===== src/rtl/booth_pkg.sv =====
// Shared definitions for the Booth multiplier result path: product and
// display widths plus the state encoding of the binary-to-BCD converter.
package booth_pkg;

    localparam int W_PROD     = 16;
    localparam int BCD_DIGITS = 5;

    typedef enum logic [1:0] {
        IDLE   = 2'd0,
        SHIFT  = 2'd1,
        FINISH = 2'd2
    } bcd_state_t;

endpackage : booth_pkg


===== src/rtl/booth_result_bcd_if.sv =====
// Bundle between the multiplier side (product/done) and the BCD converter
// outputs that feed the decimal display.
interface booth_result_bcd_if
    import booth_pkg::*;
#(
    parameter int W  = W_PROD,
    parameter int ND = BCD_DIGITS
);
    logic [W-1:0]    product;
    logic            done;
    logic            sign;
    logic [4*ND-1:0] bcd;
    logic            busy;
    logic            valid;

    // Multiplier / stimulus side: supplies the product, watches the result.
    modport master (
        output product,
        output done,
        input  sign,
        input  bcd,
        input  busy,
        input  valid
    );

    // Converter side.
    modport slave (
        input  product,
        input  done,
        output sign,
        output bcd,
        output busy,
        output valid
    );
endinterface : booth_result_bcd_if


===== src/rtl/bcd_digit_adj.sv =====
// One BCD digit correction step of double-dabble: a digit of 5 or more is
// pre-biased by 3 so the following left shift carries into the next digit.
module bcd_digit_adj (
    input  logic [3:0] d_i,
    output logic [3:0] d_o
);

    // Add-3 correction for digits >= 5.
    always_comb begin
        if (d_i >= 4'd5) begin
            d_o = d_i + 4'd3;
        end else begin
            d_o = d_i;
        end
    end

endmodule : bcd_digit_adj


===== src/rtl/booth_result_bcd.sv =====
// Signed product to sign + packed BCD converter. A rising edge of the
// multiplier's done flag captures the product; its magnitude is shifted
// through a double-dabble loop (one bit per cycle) and the result is
// published, and then held, in the output registers.
module booth_result_bcd
    import booth_pkg::*;
#(
    parameter int W  = W_PROD,
    parameter int ND = BCD_DIGITS
) (
    input  logic               clk,
    input  logic               rst,
    booth_result_bcd_if.slave  bus
);

    localparam int            CW       = $clog2(W);
    localparam logic [CW-1:0] CNT_LAST = CW'(W - 1);

    bcd_state_t      state_q, state_d;
    logic [CW-1:0]   cnt_q, cnt_d;
    logic [W-1:0]    mag_q, mag_d;
    logic [4*ND-1:0] scratch_q, scratch_d;
    logic            sign_cap_q, sign_cap_d;
    logic            sign_q, sign_d;
    logic [4*ND-1:0] bcd_q, bcd_d;
    logic            busy_q, busy_d;
    logic            valid_q, valid_d;
    logic            done_q, done_d;

    logic            start_s;
    logic [4*ND-1:0] adj_s;

    // Per-digit add-3 correction applied to the scratch register.
    for (genvar i = 0; i < ND; i++) begin : g_adj
        bcd_digit_adj u_adj (
            .d_i (scratch_q[4*i +: 4]),
            .d_o (adj_s[4*i +: 4])
        );
    end

    assign start_s = bus.done & ~done_q;

    // Next-state logic: edge detect, capture, shift loop and result publish.
    always_comb begin
        state_d    = state_q;
        cnt_d      = cnt_q;
        mag_d      = mag_q;
        scratch_d  = scratch_q;
        sign_cap_d = sign_cap_q;
        sign_d     = sign_q;
        bcd_d      = bcd_q;
        busy_d     = busy_q;
        valid_d    = valid_q;
        done_d     = bus.done;

        case (state_q)
            IDLE: begin
                if (start_s) begin
                    // Unsigned W-bit negate: the most negative value maps to 2^(W-1).
                    sign_cap_d = bus.product[W-1];
                    if (bus.product[W-1]) begin
                        mag_d = ~bus.product + {{(W-1){1'b0}}, 1'b1};
                    end else begin
                        mag_d = bus.product;
                    end
                    scratch_d = '0;
                    cnt_d     = '0;
                    state_d   = SHIFT;
                    valid_d   = 1'b0;
                    busy_d    = 1'b1;
                end else begin
                    state_d = IDLE;
                end
            end
            SHIFT: begin
                {scratch_d, mag_d} = {adj_s[4*ND-2:0], mag_q, 1'b0};
                cnt_d              = cnt_q + CW'(1);
                if (cnt_q == CNT_LAST) begin
                    state_d = FINISH;
                end else begin
                    state_d = SHIFT;
                end
            end
            FINISH: begin
                bcd_d   = scratch_q;
                sign_d  = sign_cap_q;
                valid_d = 1'b1;
                busy_d  = 1'b0;
                state_d = IDLE;
            end
            default: begin
                state_d = IDLE;
                busy_d  = 1'b0;
            end
        endcase
    end

    // State and output registers with synchronous reset.
    always_ff @(posedge clk) begin
        if (rst) begin
            state_q    <= IDLE;
            cnt_q      <= '0;
            mag_q      <= '0;
            scratch_q  <= '0;
            sign_cap_q <= 1'b0;
            sign_q     <= 1'b0;
            bcd_q      <= '0;
            busy_q     <= 1'b0;
            valid_q    <= 1'b0;
            done_q     <= 1'b0;
        end else begin
            state_q    <= state_d;
            cnt_q      <= cnt_d;
            mag_q      <= mag_d;
            scratch_q  <= scratch_d;
            sign_cap_q <= sign_cap_d;
            sign_q     <= sign_d;
            bcd_q      <= bcd_d;
            busy_q     <= busy_d;
            valid_q    <= valid_d;
            done_q     <= done_d;
        end
    end

    assign bus.sign  = sign_q;
    assign bus.bcd   = bcd_q;
    assign bus.busy  = busy_q;
    assign bus.valid = valid_q;

endmodule : booth_result_bcd


===== src/flat_wrapper.sv =====
// flat-port wrapper written by rule: the top's interface ports become plain ports
module booth_result_bcd_flat import booth_pkg::*;
#(
    parameter int W  = W_PROD,
    parameter int ND = BCD_DIGITS
)
  (clk, rst, bus_product, bus_done, bus_sign, bus_bcd, bus_busy, bus_valid);
  booth_result_bcd_if #(.W(W), .ND(ND)) bus_i ();
  input  logic clk;
  input  logic rst;
  input wire logic [$bits(bus_i.product)-1:0] bus_product;
  input wire logic [$bits(bus_i.done)-1:0] bus_done;
  output wire logic [$bits(bus_i.sign)-1:0] bus_sign;
  output wire logic [$bits(bus_i.bcd)-1:0] bus_bcd;
  output wire logic [$bits(bus_i.busy)-1:0] bus_busy;
  output wire logic [$bits(bus_i.valid)-1:0] bus_valid;
  assign bus_i.product = bus_product;
  assign bus_i.done = bus_done;
  assign bus_sign = bus_i.sign;
  assign bus_bcd = bus_i.bcd;
  assign bus_busy = bus_i.busy;
  assign bus_valid = bus_i.valid;
  booth_result_bcd #(.W(W), .ND(ND)) u_core (.clk(clk), .rst(rst), .bus(bus_i));
endmodule

===== config.mk =====
export PLATFORM = asap7
export DESIGN_NAME = booth_result_bcd_flat
export DESIGN_NICKNAME = d
export VERILOG_FILES = /design/src/rtl/booth_pkg.sv /design/src/rtl/booth_result_bcd_if.sv /design/src/rtl/bcd_digit_adj.sv /design/src/rtl/booth_result_bcd.sv /design/src/flat_wrapper.sv
export SDC_FILE = /design/constraint.sdc
export NUM_CORES = 1
export LEC_CHECK = 0
export ABC_AREA = 1
export BUFFER_PORTS_ARGS = -buffer_cell BUFx2_ASAP7_75t_R
export CAP_MARGIN = 20
export CORE_ASPECT_RATIO = 0.5
export CORE_MARGIN = 1.5
export CORE_UTILIZATION = 50
export CORNER = WC
export DETAILED_ROUTE_END_ITERATION = 10
export PLACE_DENSITY = 0.72
export SETUP_SLACK_MARGIN = 40.0
export SKIP_LAST_GASP = 1
export SYNTH_ARGS = -nofsm -noshare
export SYNTH_HDL_FRONTEND = slang
export SYNTH_SLANG_ARGS = --single-unit
export TNS_END_PERCENT = 50

===== constraint.sdc =====
# times in ps, capacitances in fF
create_clock -name clk -period 925 [get_ports clk]
set_clock_uncertainty 20 [all_clocks]
set_input_delay 92.5 -clock clk [delete_from_list [all_inputs] [get_ports clk]]
set_output_delay 92.5 -clock clk [all_outputs]
set_load 5 [all_outputs]

==> flow_summary.yaml, run 1 <==
clock_network:
  cts_hold_buf: 0
  cts.clk_slew.worst_paths_ps: 33
  h-tree-depth: 3
  clock_latency_ps: 91
  clockRootBuffer: "BUFx4"
  cts_tree: "done"
  clock-sinks: 67
  cts_resized: 0
  cts_setup_buffers: 0
  cts.path.max_buffers: 2
  cts_made_buffers: 9
yosys:
  syn_area_um2: 53.5
  synth_fa_ha_area_frac: 0
  synth-compound-area-share: 0.311
  yosys.area.top_type_share: 0.365
  yosys.area_share.simple: 0.193
  synth_top_area_cell: "DFFHQNx1"
  netlist-cell-type-count: 27
  synth-xor-area-share: 0.0240
  synthCells: 457
  syn_nets: 476
  synth_area_per_cell_um2: 0.117
  synth_comb_area_leader: "compound AO/OA/AOI/OAI gates"
  synth.area.top_cells: "DFFHQNx1 37%, OA21x2 11%, NAND2x1 8.7%"
  ys_ff_latch: 67
  synth_seq_area_share: 0.365
  yosys_warnings: 1
placed_design:
  post-place-ws_ps: 358
  place_congestion: 0.533
  hpwl_um: 625
  io_buffers: 41
setup_path:
  r2r_start: "u_core.state_q[1]$_SDFF_PP0_"
  worstSetupEndpointType: "register"
  r2r_cells: 7
  crit_arrival_ps: 632
  path_class: "register to register"
  crit_required_ps: 975
  reg2reg_to: "u_core.scratch_q[19]$_SDFFE_PP0P_"
  cp_max_fo: 40
  worstSetupStartpointType: "register"
  rrSetupSlack_ps: 343
min_path:
  hp-start: "bus_done"
  min_path_cells: 2
  holdPathEnd: "u_core.done_q$_SDFF_PP0_"
  min_path_type: "input pin to register"
floorplan:
  die_h_um: 10.3
  core_um2: 102
  initial_utilization: 0.523
  die_w_um: 17.6
  fp.dieArea_um2: 182
  rows: 26
  ios: 42
route:
  drt_drc_violations_left: 0
  vias_per_cell: 6.76
  detail-route-antenna-nets: 0
  num_vias: 3662
  wire_per_inst_um: 1.64
  drt_iter0_markers: 85
  drtPass1Iterations: 3
  wirelength_um: 890
sta:
  fin_setup_tns_ps: 0
  period_needed_ps: 582
  drv_slew: 0
  setup_viol: 0
  fin_ws_ps: 343
  timing.final.hold_violations: 0
  fmaxAchievable_mhz: 1720
  tightest_slew_ps: 249
  hold_slack_ps: 12.0
  rsz0062_at_grt: "false"
  period_share: 0.630
  slew_headroom: 0.223
cells_and_area:
  final_cell_mix: "78 x INVx1, 67 x DFFHQNx1, 57 x OA21x2"
  final_core_util: 0.563
  nets: 504
  final_common_cell: "INVx1"
  areaGrowthSynthToFinish_pct: 7.74
  n_antenna_cell: 0
  drive_gt1_frac: 0.341
global_routing:
  grt_usage: 0.0625
  gr-total-overflow: 0
  grt_max_degree: 45
  first_global_vias: 3307
  grt_pass1_wl_um: 1490
run:
  maxCapViolCount: 0
status:
  status: "completed"
pwr:
  power_density_mw_per_mm2: 2380
  ir_drop_mv: 0.640
  power_leakage_nw: 754
[metal layers]
layer,global-route usage,vias to the layer above,routed length [µm]
M7,0,-,0
M6,0,0,0
M5,0.0169,0,19
M4,0.0303,28,86
M3,0.111,148,389
M2,0.148,1961,394
M1,-,1525,-
[how the worst max path moves through the flow]
stage	from	end	slack, ps	depth (start not counted)
finish	u_core.state_q[1]$_SDFF_PP0_	u_core.scratch_q[19]$_SDFFE_PP0P_	343	7
global route	u_core.state_q[1]$_SDFF_PP0_	u_core.scratch_q[19]$_SDFFE_PP0P_	326	7
CTS	u_core.state_q[1]$_SDFF_PP0_	u_core.scratch_q[19]$_SDFFE_PP0P_	356	7
detailed placement	rst	u_core.cnt_q[0]$_SDFFE_PP0P_	358	5
global placement	rst	u_core.cnt_q[0]$_SDFFE_PP0P_	363	5
floorplan	u_core.state_q[1]$_SDFF_PP0_	u_core.scratch_q[7]$_SDFFE_PP0P_	538	9
[Yosys cell counts (all sizes together)]
cell     n
AND3    12
OAI22    3
XNOR2    2
BUF     26
AO22     1
AO32     9
NOR2    17
AOI21   26
AO21    35
OA21    57
OAI21   22
DFFHQN  67
OR3      6
INV     82
NAND2   53
OR4      1
OA211    4
XOR2     6
AND2    26
OR2      2
[flip-flops by register name (all words and copies together), names as in the netlist]
register / cells
u_core.bus.bcd: 20
u_core.bus.busy: 1
u_core.bus.sign: 1
u_core.bus.valid: 1
u_core.cnt_q: 4
u_core.done_q: 1
u_core.mag_q: 16
u_core.scratch_q: 20
u_core.sign_cap_q: 1
u_core.state_q: 2
[final cells by class]
class / count / area [µm²]
clock buffers: 15 / 1.49
clock inverters: 1 / 0.0729
fillers: 589 / 44.7
inverters: 82 / 3.67
multi-input cells: 282 / 28.2
flip-flops and latches: 67 / 19.5
well taps: 52 / 1.52
repair buffers: 43 / 3.13
[worst max-delay path, cell delays in order (launching register included)]
cell	delay [ps]
DFFHQNx1	124
INVx3	32
NOR2x2	46
INVx2	27
OAI21x1	77
INVx3	121
AO32x1	66
AND2x2	32
[cell families (layout without fill, tap and decap cells)]
family | Yosys count | after routing
DFF | 67 | 67
buffers and inverters | 108 | 141
AOI/OAI and AO/OA | 157 | 157
xor gates and xnor gates | 8 | 8
and+or+nand+nor | 117 | 117
[where the power goes]
group | switching [mW] | leakage, nW | total, mW | internal [mW]
logic | 0.0126 | 556 | 0.0219 | 0.00875
registers | 0.00102 | 174 | 0.0715 | 0.0703
clock network | 0.0227 | 24.4 | 0.0437 | 0.0210
[per-stage QoR]
stage                     instance area [µm²]  cells  total power [mW]
after global routing                     57.7    542             0.141
after CTS                                57.7    542             0.138
after global placement                   56.1    526            0.0960
final                                    57.7    542             0.137
after detailed placement                 56.1    526            0.0961
after floorplan                          53.5    457            0.0934
No activity file was read; power rests on OpenSTA's default activity.
==> run 2: changes to the inputs <==
--- a/config.mk
+++ b/config.mk
@@ -13,7 +13,7 @@
 export CORE_UTILIZATION = 50
 export CORNER = WC
 export DETAILED_ROUTE_END_ITERATION = 10
-export PLACE_DENSITY = 0.72
+export PLACE_DENSITY = 0.75
 export SETUP_SLACK_MARGIN = 40.0
 export SKIP_LAST_GASP = 1
 export SYNTH_ARGS = -nofsm -noshare
==> constraint.sdc (replaced) <==
# times in ps, capacitances in fF
create_clock -name clk -period 465 [get_ports clk]
set_clock_uncertainty 20 [all_clocks]
set_input_delay 46.5 -clock clk [delete_from_list [all_inputs] [get_ports clk]]
set_output_delay 46.5 -clock clk [all_outputs]
set_load 5 [all_outputs]
==> flow_summary.yaml, run 2 (synthesis results as in run 1) <==
clock_network:
  h-tree-depth: 3
  clock_latency_ps: 92
  cts_tree: "done"
  cts.path.max_buffers: 2
  clock-sinks: 67
  clockRootBuffer: "BUFx4"
  cts_made_buffers: 9
  cts.clk_slew.worst_paths_ps: 35
run:
  maxCapViolCount: 0
cells_and_area:
  nets: 518
  final_cell_mix: "78 x INVx1, 67 x DFFHQNx1, 57 x OA21x2"
  multi_input_area_um2: 28.2
  n_antenna_cell: 0
  drive_gt1_frac: 0.359
  register_area_um2: 19.5
  fillCellCount: 590
  final_common_cell: "INVx1"
  areaGrowthSynthToFinish_pct: 11.9
setup_path:
  cp_max_fo: 40
  cpMostUsedCell: "INVx3"
  crit_arrival_ps: 451
  slowest_delay_ps: 95
  path_class: "register to register"
  worstSetupStartpointType: "register"
  crit_required_ps: 517
  worstSetupEndpointType: "register"
  worst-path-buf-inv: 3
  cp_slowest_cell: "DFFHQNx1"
  crit_family: "buffers and inverters"
  cp_cell_sequence: "INVx3, NOR2x2, INVx2, OAI21x1, INVx3, AO32x1, AND2x2"
route:
  drtPass1Iterations: 3
  detail-route-antenna-nets: 0
  vias_per_cell: 6.70
  num_vias: 3725
  wire_per_inst_um: 1.61
  drt_drc_violations_left: 0
  wirelength_um: 894
  drt_iter0_markers: 130
global_routing:
  first_global_vias: 3465
  grt_usage: 0.0622
  grt_max_degree: 41
  grt_pass1_wl_um: 1510
  gr-total-overflow: 0
floorplan:
  ios: 42
  initial_utilization: 0.523
  die_h_um: 10.3
  core_um2: 102
  fp.dieArea_um2: 182
  rows: 26
  die_w_um: 17.6
pwr:
  p_seq_frac: 0.437
  power_leakage_nw: 801
  combPwrFrac: 0.136
  internal_power_mw: 0.246
  ir_drop_mv: 1.87
  netSwitchingFraction: 0.241
  pwr-share-clk: 0.428
  netSwitchingPower_mw: 0.0783
  power_density_mw_per_mm2: 5430
sta:
  period_share: 0.857
  slew_headroom: 0.401
  hold_slack_ps: 3.07
  timing.final.hold_violations: 0
  period_needed_ps: 399
  drv_slew: 0
  tightest_slew_ps: 192
  fin_setup_tns_ps: 0
  fmaxAchievable_mhz: 2510
  setup_viol: 0
  rsz0062_at_grt: "false"
status:
  status: "completed"
placed_design:
  hpwl_um: 631
  place_congestion: 0.525
  io_buffers: 41
min_path:
  min_path_type: "input pin to register"
==> run 2: cell count changes in the layout (fill, tap and decap cells not counted), sizes merged <==
cell | previous run | this run
BUF | 58 | 71
INV | 83 | 84
==> run 2: worst paths after layout <==
kind	end	startpoint	depth (start not counted)	slack, ps
worst max-delay path	u_core.scratch_q[19]$_SDFFE_PP0P_	u_core.state_q[1]$_SDFF_PP0_	7	66
worst min-delay path	u_core.mag_q[13]$_SDFFE_PP0P_	bus_product[13]	5	3
worst max register to register	u_core.scratch_q[19]$_SDFFE_PP0P_	u_core.state_q[1]$_SDFF_PP0_	7	66
worst min register to register	u_core.scratch_q[0]$_SDFFE_PP0P_	u_core.mag_q[15]$_SDFFE_PP0P_	2	72
==> run 2: routing by layer <==
metal,global-route usage,up-vias,wire (µm)
M7,0,-,0
M6,0,0,0
M5,0.0172,0,20
M4,0.0246,24,89
M3,0.110,173,389
M2,0.153,1975,394
M1,-,1553,-
==> run 2: cell type report <==
type / count / area share
multi-input combinational: 282 / 0.472
sequential: 67 / 0.326
timing repair buffer: 57 / 0.0704
inverter: 82 / 0.0614
clock buffer: 14 / 0.0419
tap: 52 / 0.0253
clock inverter: 2 / 0.00292
==> run 2: tightest hold or removal path: stages <==
cell	delay, ps
BUFx2	28
INVx1	18
OAI21x1	16
OAI21x1	19
AOI21x1	11
==> run 2: power by group through the flow <==
stage / Sequential, mW / Combinational (mW) / Clock, mW
after floorplan: 0.147 / 0.0381 / 0
after global placement: 0.147 / 0.0433 / 0
after detailed placement: 0.147 / 0.0436 / 0
after CTS: 0.142 / 0.0443 / 0.140
after global routing: 0.142 / 0.0467 / 0.145
final: 0.142 / 0.0441 / 0.139
==> run 2: metrics by stage <==
stage / instance area, µm² / worst slack [ps] / power (mW) / instances / util
floorplan: 53.5 / 78.1 / 0.185 / 457 / -
global placement: 56.7 / 75.0 / 0.191 / 533 / 0.554
detailed placement: 56.7 / 67.7 / 0.191 / 533 / 0.554
CTS: 59.8 / 67.9 / 0.326 / 555 / 0.584
global route: 59.9 / 52.5 / 0.333 / 556 / 0.585
finish: 59.9 / 66.3 / 0.325 / 556 / 0.585
==> run 2: what timing repair did <==
action / CTS / global route
hold buffers: 6 / 1
endpoints found under the setup margin: 0 / 0
endpoints found under the hold margin: 5 / 1
setup buffers: 0 / 0
resized for setup: 0 / 0
==> run 3: changes to the inputs <==
--- a/config.mk
+++ b/config.mk
@@ -18,5 +18,7 @@
 export SKIP_LAST_GASP = 1
 export SYNTH_ARGS = -nofsm -noshare
 export SYNTH_HDL_FRONTEND = slang
+export SYNTH_HIERARCHICAL = 1
+export SYNTH_MINIMUM_KEEP_SIZE = 0
 export SYNTH_SLANG_ARGS = --single-unit
 export TNS_END_PERCENT = 50
==> flow_summary.yaml, run 3 <==
route:
  drt_drc_violations_left: 0
  wire_per_inst_um: 1.61
  detail-route-antenna-nets: 0
  num_vias: 3673
  wirelength_m2_um: 353
  routed.top_layer: "M5"
  wl_m3_um: 439
  wirelength_um: 884
  vias_per_cell: 6.69
  drt_iter0_markers: 48
  dr_wl_m4_um: 72
  drtPass1Iterations: 2
sta:
  rsz0062_at_grt: "false"
  tightest_slew_ps: 180
  timing.final.hold_violations: 0
  period_needed_ps: 396
  fin_setup_tns_ps: 0
  setup_viol: 0
  fmaxAchievable_mhz: 2530
  slew_headroom: 0.439
  period_share: 0.851
  drv_slew: 0
clock_network:
  cts_hold_buf: 14
  clockRootBuffer: "BUFx4"
  h-tree-depth: 3
  cts_made_buffers: 9
  cts.path.max_buffers: 2
  cts_setup_buffers: 0
  clock_latency_ps: 91
  clock-sinks: 67
  cts.clk_slew.worst_paths_ps: 33
  cts_tree: "done"
  cts_resized: 0
pwr:
  pwr-share-clk: 0.350
  power_density_mw_per_mm2: 4590
  power_leakage_nw: 786
  netSwitchingFraction: 0.250
  ir_drop_mv: 1.49
  p_seq_frac: 0.506
  netSwitchingPower_mw: 0.0694
  internal_power_mw: 0.207
  combPwrFrac: 0.144
cells_and_area:
  final_common_cell: "INVx1"
  drive_gt1_frac: 0.364
  nets: 509
  areaGrowthSynthToFinish_pct: 6.82
  n_antenna_cell: 0
  final_core_util: 0.553
  fillCellCount: 609
  final_cell_mix: "86 x INVx1, 67 x DFFHQNx1, 62 x BUFx2"
setup_path:
  rrSetupSlack_ps: 69
  crit_required_ps: 513
  r2r_start: "u_core/state_q[0]$_SDFF_PP0_"
  cp_max_fo: 21
  crit_arrival_ps: 444
  reg2reg_to: "u_core/scratch_q[8]$_SDFFE_PP0P_"
  path_class: "register to register"
  r2r_cells: 3
  worstSetupEndpointType: "register"
  worstSetupStartpointType: "register"
floorplan:
  rows: 27
  die_h_um: 10.5
  ios: 42
  die_w_um: 18.1
  core_um2: 109
  fp.dieArea_um2: 190
  initial_utilization: 0.518
placed_design:
  hpwl_um: 617
  place_congestion: 0.519
  io_buffers: 41
global_routing:
  gr-total-overflow: 0
  first_global_vias: 3528
  grt_max_degree: 55
  grt_usage: 0.0603
  grt_pass1_wl_um: 1520
min_path:
  min_path_type: "input pin to register"
  hp-start: "bus_product[13]"
  min_path_cells: 4
  holdPathEnd: "u_core/mag_q[15]$_SDFFE_PP0P_"
status:
  status: "completed"
yosys:
  synthCells: 463
  syn_area_um2: 56.7
  yosys_warnings: 38
  syn_nets: 482
  synth_area_per_cell_um2: 0.122
run:
  maxCapViolCount: 0
-- run 3: cell types whose count changed in the layout (fill, tap and decap cells not counted), sizes merged, moves of 4 or more --
cell    previous run  this run
AOI21             26        30
NOR2              17        27
OR3                6         1
INV               84        93
AOI211             0        11
NAND2             53        24
AO32               9        23
BUF               71        77
AND3              12         4
AO21              35        14
XOR2               6        14
AND2              26        20
-- run 3: critical path: stages (launching register included) --
cell	delay, ps
DFFHQNx1	105
AO21x2	104
BUFx2	90
AO32x1	51
-- run 3: worst max-delay path by stage --
stage                                  from                                to  slack (ps)
2_1_floorplan  u_core/state_q[0]$_SDFF_PP0_      u_core/mag_q[6]$_SDFFE_PP0P_         118
3_3_place_gp   u_core/state_q[0]$_SDFF_PP0_  u_core/scratch_q[6]$_SDFFE_PP0P_          79
3_5_place_dp   u_core/state_q[0]$_SDFF_PP0_  u_core/scratch_q[5]$_SDFFE_PP0P_          76
4_1_cts        u_core/state_q[0]$_SDFF_PP0_  u_core/scratch_q[8]$_SDFFE_PP0P_          69
5_1_grt        u_core/state_q[0]$_SDFF_PP0_  u_core/scratch_q[8]$_SDFFE_PP0P_          58
6_report       u_core/state_q[0]$_SDFF_PP0_  u_core/scratch_q[8]$_SDFFE_PP0P_          69
-- run 3: power by group through the flow --
stage | Sequential (mW) | Clock, mW | Combinational (mW)
finish | 0.140 | 0.0973 | 0.0400
global route | 0.140 | 0.103 | 0.0423
CTS | 0.140 | 0.0982 | 0.0401
detailed placement | 0.146 | 0 | 0.0382
global placement | 0.145 | 0 | 0.0380
floorplan | 0.145 | 0 | 0.0350
-- run 3: metal layers --
metal / global-route usage / vias up
M4: 0.0248 / 28
M1: - / 1532
M3: 0.120 / 142
M5: 0.0148 / 0
M2: 0.133 / 1971
M6: 0 / 0
M7: 0 / -
-- run 3: through the flow --
stage               hold slack [ps]  area [µm²]  setup WS (ps)  instances  total power [mW]
floorplan                      19.5        56.7            118        463             0.180
global placement               67.1        57.7           79.4        519             0.184
detailed placement             67.0        57.7           75.9        519             0.184
CTS                            2.11        60.5           69.1        549             0.279
global route                  0.457        60.5           57.9        549             0.286
finish                         3.21        60.5           69.1        549             0.278
-- run 3: final cells by class --
type / instances / area [µm²] / area share
timing repair buffer: 61 / 4.53 / 0.0749
multi-input combinational: 258 / 28.8 / 0.476
clock buffer: 16 / 1.78 / 0.0294
sequential: 67 / 19.5 / 0.323
tap: 54 / 1.57 / 0.0260
inverter: 93 / 4.29 / 0.0708
